### src/rtl/prio_enc_rr_pipe.sv
// prio_enc_rr_pipe
//   Registered 2^N-to-N priority encoder with valid/ready handshake on both
//   sides. MODE=0 selects the highest set request index (fixed priority);
//   MODE=1 rotates priority so the last winner drops to lowest priority.
//   One output register stage, full throughput when downstream is ready.
//
// Ports
//   clk        in   rising-edge clock
//   rst_n      in   asynchronous active-low reset
//   in_valid   in   request vector valid
//   in_ready   out  block can accept a vector this cycle
//   in         in   request vector, bit i = request from index i (2**N bits)
//   out_valid  out  registered result valid
//   out_ready  in   downstream accepts the result
//   out        out  encoded winning index (N bits)
//   out_none   out  accepted vector was all-zero (out forced to 0)
//   out_onehot out  registered one-hot of winner (only with PRIO_ENC_ONEHOT_EN)
//
// Configuration
//   PRIO_ENC_ONEHOT_EN : when defined, adds the out_onehot port.

module prio_enc_rr_pipe #(
  parameter int N    = 3,
  parameter int MODE = 0
) (
  input  logic              clk,
  input  logic              rst_n,
  input  logic              in_valid,
  output logic              in_ready,
  input  logic [2**N-1:0]   in,
  output logic              out_valid,
  input  logic              out_ready,
  output logic [N-1:0]      out,
  output logic              out_none
`ifdef PRIO_ENC_ONEHOT_EN
  ,
  output logic [2**N-1:0]   out_onehot
`endif
);

  localparam int W = 2**N;

  logic          valid_q, valid_d;
  logic [N-1:0]  idx_q,   idx_d;
  logic          none_q,  none_d;
  logic [N-1:0]  ptr_q,   ptr_d;
`ifdef PRIO_ENC_ONEHOT_EN
  logic [W-1:0]  oh_q,    oh_d;
`endif

  logic          accept;
  logic [N-1:0]  win;
  logic          found;
  logic [N-1:0]  scan_idx;

  assign in_ready = !valid_q || out_ready;
  assign accept   = in_valid && in_ready;

  // Winner selection. Round-robin scans ptr, ptr-1, ... downward with N-bit
  // wraparound; the first set bit encountered wins.
  always_comb begin
    win      = '0;
    found    = 1'b0;
    scan_idx = '0;
    if (MODE == 1) begin
      for (int unsigned k = 0; k < W; k++) begin
        scan_idx = ptr_q - N'(k);
        if (!found && in[scan_idx]) begin
          win   = scan_idx;
          found = 1'b1;
        end
      end
    end else begin
      // Ascending scan, later hits overwrite: highest set index wins.
      for (int unsigned i = 0; i < W; i++) begin
        if (in[i]) begin
          win   = N'(i);
          found = 1'b1;
        end
      end
    end
  end

  always_comb begin
    valid_d = valid_q;
    idx_d   = idx_q;
    none_d  = none_q;
    ptr_d   = ptr_q;
`ifdef PRIO_ENC_ONEHOT_EN
    oh_d    = oh_q;
`endif
    if (accept) begin
      valid_d = 1'b1;
      idx_d   = found ? win : '0;
      none_d  = !found;
`ifdef PRIO_ENC_ONEHOT_EN
      oh_d    = found ? (W'(1) << win) : '0;
`endif
      // Winner becomes lowest priority; win=0 wraps ptr to W-1.
      if (MODE == 1 && found) begin
        ptr_d = win - N'(1);
      end
    end else if (out_ready) begin
      valid_d = 1'b0;
    end
  end

  always_ff @(posedge clk or negedge rst_n) begin
    if (!rst_n) begin
      valid_q <= 1'b0;
      idx_q   <= '0;
      none_q  <= 1'b0;
      ptr_q   <= '1;
`ifdef PRIO_ENC_ONEHOT_EN
      oh_q    <= '0;
`endif
    end else begin
      valid_q <= valid_d;
      idx_q   <= idx_d;
      none_q  <= none_d;
      ptr_q   <= ptr_d;
`ifdef PRIO_ENC_ONEHOT_EN
      oh_q    <= oh_d;
`endif
    end
  end

  assign out_valid = valid_q;
  assign out       = idx_q;
  assign out_none  = none_q;
`ifdef PRIO_ENC_ONEHOT_EN
  assign out_onehot = oh_q;
`endif

endmodule

### config.mk
export PLATFORM = ihp-sg13g2
export DESIGN_NAME = prio_enc_rr_pipe
export DESIGN_NICKNAME = d
export VERILOG_FILES = /design/src/rtl/prio_enc_rr_pipe.sv
export SDC_FILE = /design/constraint.sdc
export NUM_CORES = 1
export LEC_CHECK = 0
export ABC_CLOCK_PERIOD_IN_PS = 1200
export BUFFER_PORTS_ARGS = -buffer_cell sg13g2_buf_2
export CORE_AREA = 25 25 88 91
export DETAILED_ROUTE_END_ITERATION = 16
export DIE_AREA = 0 0 113 116
export GPL_TIMING_DRIVEN = 0
export PLACE_DENSITY = 0.3
export SLEW_MARGIN = 20
export SYNTH_ARGS = -nofsm -noshare
export SYNTH_HDL_FRONTEND = slang
export SYNTH_SLANG_ARGS = --single-unit
### constraint.sdc
create_clock -name clk -period 1.2 [get_ports clk]
set_clock_uncertainty 0.15 [all_clocks]
set_input_delay 0.06 -clock clk [delete_from_list [all_inputs] [get_ports clk]]
set_output_delay 0.06 -clock clk [all_outputs]
set_load 0.005 [all_outputs]
; ---- Word level (Yosys, flattened, before mapping)
; Cells that the tools add are included.
[word_totals]
latchBits = 0
rom_bits = 0
out_inout_bits = 6
in_bits = 12
word_cells = 26
mem_count = 0
mem_bits_rw = 0
ff_bits = 5
[op_classes]
mux = 18
n_div = 0
n_mul = 0
bitwise_logic = 0
eq_ne = 0
add_sub_neg = 0
n_shift = 0
n_reduce_logical = 5
order_cmp = 0
[op_table]
columns = cell, count
row1 = 3-bit 2-to-1 mux, 7
row2 = 1-bit 2-to-1 mux, 11
row3 = 1-bit zero test, 2
row4 = 2-bit nonzero test, 1
row5 = 1-bit logical AND, 1
row6 = 1-bit logical OR, 1

; ---- Depth between registers and ports, before layout
; Gate-level depths: netlist of run 1.
[depth]
word_depth = 9
mapped_depth = 4
ltp_nobuf = 4

; ---- Worst setup path after synthesis of run 1
; Ideal clock, no wire load.
[synth_timing]
path_type = register to register
start = register valid_q, in the netlist out_valid
end = register idx_q[1], in the netlist out[1]
path_stages_with_launch = 5
slack_ps = 440
required_ps = 927
t_arrival_ps = 486
path_buffers = 0
setup_time_ps = 123
synth_period_minus_slack_ps = 760
cell_sequence = dfrbpq_1 nand2b_2 nand2_2 nor4_2 a21oi_1
[synth_between]
elab_chain_cells = 3
[synth_rtl]
columns = item, line
row1 = start: declaration, 43  ; logic valid_q, valid_d;
row2 = start signal: assignment, 118  ; valid_q <= valid_d;
row3 = 1-bit zero test, 56  ; assign in_ready = !valid_q || out_ready;
row4 = 1-bit logical OR, 56
row5 = named net in_ready, 29  ; output logic in_ready,
row6 = 1-bit logical AND, 57  ; assign accept = in_valid && in_ready;
row7 = end signal: assignment, 119  ; idx_q <= idx_d;
row8 = end: declaration, 44  ; logic [N-1:0] idx_q, idx_d;
; The timed path passes the listed nets, and every way through them passes these cells.
; A chain may end at the register's enable or synchronous reset.

; ---- Worst setup path after layout of run 1
[layout_timing]
start = input in_valid
end = register valid_q, in the netlist out_valid
[layout_between]
elab_chain_cells = 2
word_cells_on_any_way = 3
cone_classes = mux (1) / reduce/logical (2)
[layout_rtl]
columns = item, line
row1 = start: declaration, 28  ; input logic in_valid,
row2 = 1-bit logical AND (*), 57
row3 = 1-bit 2-to-1 mux or 2-bit nonzero test (tied branches), -
; Mark *: on every way between the ends. The rest lies on a longest branch, timed or not.

==> out/metrics.cfg, run 1 <==
[clock_tree]
numCtsBuffers = 3
htree_num_levels = 1
insertion_delay_ns = 0.14
tritoncts_clock_tree = done
clk_root_buffer_cell = buf_2
cts_setup_buffers = 0
numClockSinks = 5
cts.reportedPaths.clkPinSlew_ns = 0.04
clock_path_buffers = 2

[logic_synthesis]
synth.top_cells.by_area = dfrbpq_1, nor4_2, nor2_1
yosys_warnings = 1
synth_nets = 39
synthCells = 27
area_share_of_the_leading_cell_type_in_the_synthesized_netlist = 0.5294
seq_area_frac_synth = 0.5294
synth.lib_cells_used.distinct = 13
synth_seq_cells = 5
cell_type_with_the_largest_total_area_after_synthesis = dfrbpq_1
netlist_area_um2 = 462.7
synthesis.area_per_instance_um2 = 17.14

[layout]
fraction_of_final_layout_cells_sized_beyond_drive_strength_1 = 0.4444
syn2layout_area_growth_pct = 61.57
design.final.nets = 67
layout.core_utilization = 0.1864
antenna_cells_inserted = 0
num-fill-cells = 304

[die]
core_area_um2 = 4010
die-width_um = 113
floorplan.io_pins = 18
fp.dieH_um = 116
initial_core_util = 0.1154
num_tap_cells = 0
floorplan.die_area_um2 = 13110
placementRows = 17

[routing]
antenna_violating_nets_post_route = 0
wirelength_metal2_um = 582
drtIter0Drc = 8
route.detailed.vias_per_inst = 4.852
route.detailed.wl_per_inst_um = 25.17
routed_wire_length_um = 1359
num_vias = 262
detailedRoute.firstPassIterationCount = 3
route.metal3.wl_um = 775
drc = 0
metal4_length_um = 1

[global_routing]
global_route.overflow_total = 0
grt_pass1_vias = 313
grtUsageTotal = 0.01542
grt_antenna_before_repair = 0
grt_max_degree = 9
grt_pass1_wl_um = 2044

[setup_path]
crit_fanout = 2
rr_startpoint = out_valid
worstSetupEndpoint = out_valid
critical_path.startpoint = in_valid
worst-r2r-setup-slack_ns = 0.28
r2r.worst_path.cells = 3
critical_path_required_ns = 1.07
worst-endpoint-arrival_ns = 0.95
worst_setup_path_end_kind = flip-flop
worst_setup_path_start_kind = primary input
timing_worst_setup_path_type = in -> reg
critical_path.reg2reg.endpoint = out_valid

[sta]
fmax_mhz = 931.9
rsz_0062_raised_after_global_routing = no
post-route-min-period_ns = 1.073
final.period_utilization = 0.8942
tightest_slew_ns = 0.1311
slew_headroom = 0.9477
fanout_violations = 0
timing.final.max_slew_violations = 0
final.setup.tns_ns = 0
setup_ws_ns = 0.1269
finalSetupViolations = 0
finalHoldViolations = 0

[power_and_ir_drop]
power_density_nw_per_um2 = 526.5
design_power_total_uw = 393.6
ir_worst_vdd_mv = 0.9152
p_leak_uw = 0.2054

[run_status]
run_status = complete, no violations

[placed_design]
post-dp-hpwl_um = 1152
gp_weighted_congestion = 0.5055
place_ws_ns = 0.3786
port_buffers = 17

[flow_run]
maxCapViolations = 0

[hold_path]
worst_hold_path_type = in -> reg

-- synth_stat cells --
cell      instances
a21oi_1           2
a221oi_1          1
dfrbpq_1          5
inv_1             3
nand2_1           2
nand2_2           1
nand2b_1          2
nand2b_2          1
nand3_1           1
nor2_1            3
nor3_1            2
nor4_2            2
o21ai_1           2
-- sequential cells by signal (all words and copies together), names as in the netlist --
register,flops
out_valid,1
out,3
out_none,1
-- metrics by stage --
step,hold WS [ns],instances,area (um^2)
final,0.002727,54,747.5
after global routing,0.02020,54,747.5
after CTS,0.004682,54,747.5
after detailed placement,0.08735,44,616.9
after global placement,0.08959,44,616.9
after floorplan,0.006751,27,462.7
-- routing by layer --
layer,vias up,track usage,share of wire
Metal2,109,0.03059,0.43
Metal5,-,0,0
Metal3,2,0.03080,0.57
Metal1,151,-,-
Metal4,0,0,0.00074
-- cell families (layout without fill, tap and decap cells) --
family,count (synthesis),in the layout,share of synthesized area
AOI/OAI and AO/OA,5,5,0.1098
and+or+nand+nor,14,14,0.3255
buffers and inverters,3,30,0.03529
DFF,5,5,0.5294
-- repair_timing --
item,4_1_cts,5_1_grt
resized for setup,0,0
hold endpoints to repair,9,0
hold buffers,6,0
-- worst max-delay path, stage by stage --
cell           delay [ns]
dlygate4sd3_1        0.36
buf_2                0.08
nand2b_1             0.07
dlygate4sd3_1        0.37
-- layout make-up --
cell class / count / area (um^2) / area share
Multi-Input combinational cell: 19 / 201.4 / 0.2694
Clock buffer: 3 / 27.22 / 0.03641
Timing Repair Buffer: 23 / 252.2 / 0.3374
Sequential cell: 5 / 244.9 / 0.3277
Inverter: 3 / 16.33 / 0.02184
Clock inverter: 1 / 5.443 / 0.007282
-- cell usage in the layout (no fill, tap or decap) --
cell type	n
o21ai_1	2
nor3_1	2
a221oi_1	1
nand3_1	1
nand2b_2	1
nand2_1	2
a21oi_1	2
inv_1	4
buf_2	20
nor2_1	3
nand2b_1	2
dfrbpq_1	5
nor4_2	2
dlygate4sd3_1	6
nand2_2	1
-- power by group --
group | switching (uW) | internal [uW]
sequential | 4.37 | 234
clock | 41.4 | 51.5
combinational | 25.6 | 36.7
total | 71.3 | 322
-- worst min-delay path by stage --
stage	end	slack (ns)	cells after the start	startpoint
2_1_floorplan	out[0]	0.007	0	rst_n
3_3_place_gp	out_valid	0.09	2	in_valid
3_5_place_dp	out_valid	0.09	2	in_valid
4_1_cts	out_none	0.005	4	in[1]
5_1_grt	out[2]	0.02	3	in[4]
6_report	out_none	0.003	4	in[1]
(Power assumes the default switching activity.)
==> run 2: changes to the inputs <==
--- a/config.mk
+++ b/config.mk
@@ -5,13 +5,14 @@
 export SDC_FILE = /design/constraint.sdc
 export NUM_CORES = 1
 export LEC_CHECK = 0
-export ABC_CLOCK_PERIOD_IN_PS = 1200
+export ABC_CLOCK_PERIOD_IN_PS = 900
 export BUFFER_PORTS_ARGS = -buffer_cell sg13g2_buf_2
 export CORE_AREA = 25 25 88 91
 export DETAILED_ROUTE_END_ITERATION = 16
 export DIE_AREA = 0 0 113 116
 export GPL_TIMING_DRIVEN = 0
 export PLACE_DENSITY = 0.3
+export SETUP_SLACK_MARGIN = 0.02
 export SLEW_MARGIN = 20
 export SYNTH_ARGS = -nofsm -noshare
 export SYNTH_HDL_FRONTEND = slang
==> constraint.sdc (replaced) <==
create_clock -name clk -period 0.9 [get_ports clk]
set_clock_uncertainty 0.15 [all_clocks]
set_input_delay 0.045 -clock clk [delete_from_list [all_inputs] [get_ports clk]]
set_output_delay 0.045 -clock clk [all_outputs]
set_load 0.005 [all_outputs]
==> out/metrics.cfg, run 2 (synthesis results as in run 1) <==
[die]
floorplan.io_pins = 18
placementRows = 17
die-width_um = 113
initial_core_util = 0.1154
num_tap_cells = 0
fp.dieH_um = 116
core_area_um2 = 4010
floorplan.die_area_um2 = 13110

[setup_path]
timing.critical_path.buf_inv = 2
timing_worst_setup_path_type = in -> reg
rr_startpoint = out_valid
worstPathCellList = buf_2, nor4_2, dlygate4sd3_1, o21ai_1
critical_path_required_ns = 0.78
r2r.worst_path.cells = 4
crit_fanout = 3
timing.critical_path.slowest_stage_cell = dlygate4sd3_1
slowest_delay_ns = 0.40
worst-r2r-setup-slack_ns = 0.09
critical_path.reg2reg.endpoint = out[1]
worst_setup_path_start_kind = primary input
worst-endpoint-arrival_ns = 0.71
worst_setup_path_end_kind = flip-flop
crit_family = buffers and inverters
critical_path_cell_count = 4

[layout]
antenna_cells_inserted = 0
largest_register_ffs = 3
final_common_cell = buf_2
design.final.nets = 66
num-fill-cells = 305
layout.cell_area.non_filler_um2 = 731.2
fraction_of_final_layout_cells_sized_beyond_drive_strength_1 = 0.4528
layout_common_cells = buf_2, dlygate4sd3_1, dfrbpq_1
syn2layout_area_growth_pct = 58.04

[routing]
drtIter0Drc = 9
antenna_violating_nets_post_route = 0
route.detailed.vias_per_inst = 5.019
num_vias = 266
route.detailed.wl_per_inst_um = 25.43
route.metal3.wl_um = 785
detailedRoute.firstPassIterationCount = 2
wirelength_metal2_um = 563
top_layer = Metal3
routed_wire_length_um = 1348
metal4_length_um = 0
drc = 0

[run_status]
failed_checks = negative hold slack
run_status = complete, but fails checks

[power_and_ir_drop]
p_leak_uw = 0.2062
power_density_nw_per_um2 = 710.9
ir_worst_vdd_mv = 1.222

[sta]
holdWs_ns = -0.03350
final.period_utilization = 0.9324
timing.final.max_slew_violations = 0
rsz_0062_raised_after_global_routing = no
slew_headroom = 0.9414
fmax_mhz = 1192
tightest_slew_ns = 0.1469
fanout_violations = 0
post-route-min-period_ns = 0.8392
final.setup.tns_ns = 0
finalSetupViolations = 0
finalHoldViolations = 2

[placed_design]
post-dp-hpwl_um = 1152
place_area_um2 = 616.9
port_buffers = 17
gp_weighted_congestion = 0.5055

[clock_tree]
numClockSinks = 5
insertion_delay_ns = 0.14
htree_num_levels = 1
clock_path_buffers = 2
tritoncts_clock_tree = done
numCtsBuffers = 3
cts.reportedPaths.clkPinSlew_ns = 0.04
clk_root_buffer_cell = buf_2
post_cts_resized = 0

[hold_path]
hold-path-cell-count = 4
hold-path-endpoint = out_none
worst_hold_path_type = in -> reg
worstHoldStart = in[0]

[global_routing]
global_route.overflow_total = 0
grt_pass1_wl_um = 1958
grt_pass1_vias = 309
grtUsageTotal = 0.01503
grt_antenna_before_repair = 0
grt_max_degree = 9

[flow_run]
maxCapViolations = 0

## run 2: changes by cell type in the layout (fill, tap and decap cells not counted), sizes merged
cell / previous run / this run
dlygate4sd3: 6 / 5
## run 2: what timing repair did
action,4_1_cts,5_1_grt
setup buffers,0,0
endpoints found under the hold margin,10,4
hold buffers,4,1
## run 2: cell type report
class                           instances  area [um^2]  share of cell area
Timing Repair Buffer                   22        235.9              0.3226
Clock buffer                            3        27.22             0.03722
Clock inverter                          1        5.443            0.007444
Inverter                                3        16.33             0.02233
Multi-Input combinational cell         19        201.4              0.2754
Sequential cell                         5        244.9              0.3350
## run 2: metrics by stage
| step | worst slack, ns | util | hold slack (ns) | total power [uW] | std cells |
|---|---|---|---|---|---|
| after floorplan | 0.1404 | - | -0.008249 | 342.4 | 27 |
| after global placement | 0.08483 | 0.1538 | 0.07459 | 390.4 | 44 |
| after detailed placement | 0.07861 | 0.1538 | 0.07235 | 390.3 | 44 |
| after CTS | 0.06613 | 0.1783 | -0.02886 | 526.0 | 52 |
| after global routing | 0.03208 | 0.1824 | -0.01535 | 545.7 | 53 |
| final | 0.06081 | 0.1824 | -0.03350 | 519.8 | 53 |
## run 2: layer usage
layer,vias up,track usage
Metal5,-,0
Metal4,0,0
Metal3,0,0.03080
Metal2,117,0.02883
Metal1,149,-
## run 2: tightest hold or removal path, delay by kind of cell
family	cells	cell delay, ns
and+or+nand+nor	2	0.08
buffers and inverters	1	0.05
AOI/OAI and AO/OA	1	0.05
## run 2: worst max path at each step
stage / start / endpoint
after floorplan: out_valid / out[1]
after global placement: out_valid / out[1]
after detailed placement: out_valid / out[1]
after CTS: in[7] / out[1]
after global routing: out_valid / out[1]
final: in[6] / out[2]
## run 2: report_power, final
group | internal [uW] | switching [uW] | total [uW]
Combinational | 44.7 | 33.1 | 77.9
Sequential | 312 | 5.83 | 318
Clock | 68.6 | 55.4 | 124
==> run 3: changes to the inputs <==
--- a/config.mk
+++ b/config.mk
@@ -5,6 +5,7 @@
 export SDC_FILE = /design/constraint.sdc
 export NUM_CORES = 1
 export LEC_CHECK = 0
+export ABC_AREA = 1
 export ABC_CLOCK_PERIOD_IN_PS = 900
 export BUFFER_PORTS_ARGS = -buffer_cell sg13g2_buf_2
 export CORE_AREA = 25 25 88 91
==> out/metrics.cfg, run 3 <==
[logic_synthesis]
synth.lib_cells_used.distinct = 12
yosys-top-cells-count = nand2_1, inv_1, dfrbpq_1
cell_type_with_the_largest_total_area_after_synthesis = dfrbpq_1
yosysMostFrequentCell = nand2_1
synth_ff_type = dfrbpq_1
synth_nets = 44
area_share_of_the_leading_cell_type_in_the_synthesized_netlist = 0.5254
synth_seq_cells = 5
synth.top_cells.by_area = dfrbpq_1, nand2_1, inv_1
netlist_area_um2 = 466.3
synthCells = 32
synthesis.area_per_instance_um2 = 14.57
yosys_warnings = 1
seq_area_frac_synth = 0.5254

[run_status]
run_status = complete, but fails checks
failed_checks = negative hold slack

[hold_path]
worst_hold_path_type = in -> reg

[die]
core_area_um2 = 4010
num_tap_cells = 0
initial_core_util = 0.1163
floorplan.die_area_um2 = 13110
die-width_um = 113
placementRows = 17
fp.dieH_um = 116
floorplan.io_pins = 18

[power_and_ir_drop]
p_leak_uw = 0.2073
clock_power_share = 0.249
seq_power_share = 0.607
cellInternalPower_uw = 417.4
p_switching_uw = 98.24
power_density_nw_per_um2 = 727.1
comb_power_share = 0.144
ir_worst_vdd_mv = 3.107
switching_share = 0.1905

[setup_path]
timing.critical_path.slowest_stage_cell = dlygate4sd3_1
slowest_delay_ns = 0.40
timing_worst_setup_path_type = in -> reg
worstPathCellList = buf_2, nor2_1, dlygate4sd3_1, nand3_1, nand2_1
worst-endpoint-arrival_ns = 0.72
crit_fanout = 2
worst_setup_path_start_kind = primary input
critical_path_required_ns = 0.78
worst_setup_path_end_kind = flip-flop

[sta]
slew_headroom = 0.9417
final.setup.tns_ns = 0
finalSetupViolations = 0
holdWs_ns = -0.04372
rsz_0062_raised_after_global_routing = no
finalHoldViolations = 4
post-route-min-period_ns = 0.8413
fanout_violations = 0
final.period_utilization = 0.9347
fmax_mhz = 1189
timing.final.max_slew_violations = 0
tightest_slew_ns = 0.1462

[placed_design]
gp_weighted_congestion = 0.5012
port_buffers = 17
post-place-cells = 49

[clock_tree]
numCtsBuffers = 3
cts.reportedPaths.clkPinSlew_ns = 0.04
post_cts_resized = 0
clock_path_buffers = 2
tritoncts_clock_tree = done
clk_root_buffer_cell = buf_2
insertion_delay_ns = 0.14
numClockSinks = 5
htree_num_levels = 1

[global_routing]
grtUsageTotal = 0.01511
global_route.overflow_total = 0
grt_pass1_wl_um = 1886
grt_max_degree = 6
grt_antenna_before_repair = 0
grt_pass1_vias = 303

[routing]
antenna_violating_nets_post_route = 0
drtIter0Drc = 2
route.detailed.vias_per_inst = 4.561
metal4_length_um = 0
wirelength_metal2_um = 635
num_vias = 260
routed_wire_length_um = 1371
drc = 0
route.detailed.wl_per_inst_um = 24.05
detailedRoute.firstPassIterationCount = 2
route.metal3.wl_um = 735

[layout]
layout_common_cells = buf_2, inv_1, nand2_1
syn2layout_area_growth_pct = 52.14
sequential_cell_area_um2 = 244.9
num-fill-cells = 308
antenna_cells_inserted = 0
multi_input_comb_area_um2 = 183.3
fraction_of_final_layout_cells_sized_beyond_drive_strength_1 = 0.4035
final_common_cell = buf_2
design.final.nets = 70
instances_no_fill = 57
largest_register_ffs = 3

[flow_run]
maxCapViolations = 0

-- run 3: final timing paths --
kind / start / end / slack [ns] / cells after the start
setup / recovery: in[4] / out_none / 0.06 / 5
hold / removal: in[0] / out_none / -0.04 / 4
setup reg to reg: out_valid / out_none / 0.08 / 5
hold reg to reg: out_none / out_none / 0.15 / 2
max in group asynchronous: rst_n / out_valid / 0.25 / 2
min in group asynchronous: rst_n / out[1] / 0.33 / 2
-- run 3: per-layer routing --
layer / up-vias / GRT usage / part of all wire
Metal5: - / 0 / 0
Metal4: 0 / 0 / 0
Metal3: 0 / 0.02744 / 0.54
Metal2: 105 / 0.03340 / 0.46
Metal1: 155 / - / -
-- run 3: layout make-up --
cell class                      count  area share
Sequential cell                     5      0.3453
Timing Repair Buffer               21      0.2967
Multi-Input combinational cell     20      0.2583
Inverter                            7     0.05371
Clock buffer                        3     0.03836
Clock inverter                      1    0.007673
-- run 3: repair_timing --
| action | 4_1_cts | 5_1_grt |
|---|---|---|
| endpoints found under the hold margin | 10 | 5 |
| setup endpoints to repair | 1 | 1 |
| setup buffers | 1 | 1 |
| hold buffers | 2 | 1 |
| gates cloned | 0 | 0 |
| pin swaps | 2 | 1 |
-- run 3: per-stage QoR --
step,setup WS [ns],util,area [um^2],power [uW],hold WS (ns)
3_5_place_dp,0.01406,0.1548,620.5,383.8,0.1098
4_1_cts,0.04189,0.1733,694.9,520.3,-0.04582
5_1_grt,0.02228,0.1769,709.4,536.8,-0.04169
2_1_floorplan,0.1123,-,466.3,338.6,-0.007992
6_report,0.05873,0.1769,709.4,515.8,-0.04372
3_3_place_gp,0.007783,0.1548,620.5,384.1,0.1081
-- run 3: kinds of logic (layout without fill, tap and decap cells) --
group	after synthesis	in the layout	share of synthesized area
flops	5	5	0.5254
simple gates	15	15	0.2880
compound gates	5	5	0.1049
buf+inv	7	32	0.08173
-- run 3: power groups by stage --
stage | Sequential [uW] | Clock, uW | Combinational, uW
2_1_floorplan | 316 | 0 | 22.3
3_3_place_gp | 316 | 0 | 67.9
3_5_place_dp | 317 | 0 | 67.3
4_1_cts | 314 | 131 | 75.3
5_1_grt | 315 | 138 | 83.9
6_report | 313 | 128 | 74.2
-- run 3: critical path, delay by kind of cell --
family / cells / cell delay [ns]
buffers and inverters: 2 / 0.46
AND/OR/NAND/NOR: 3 / 0.21
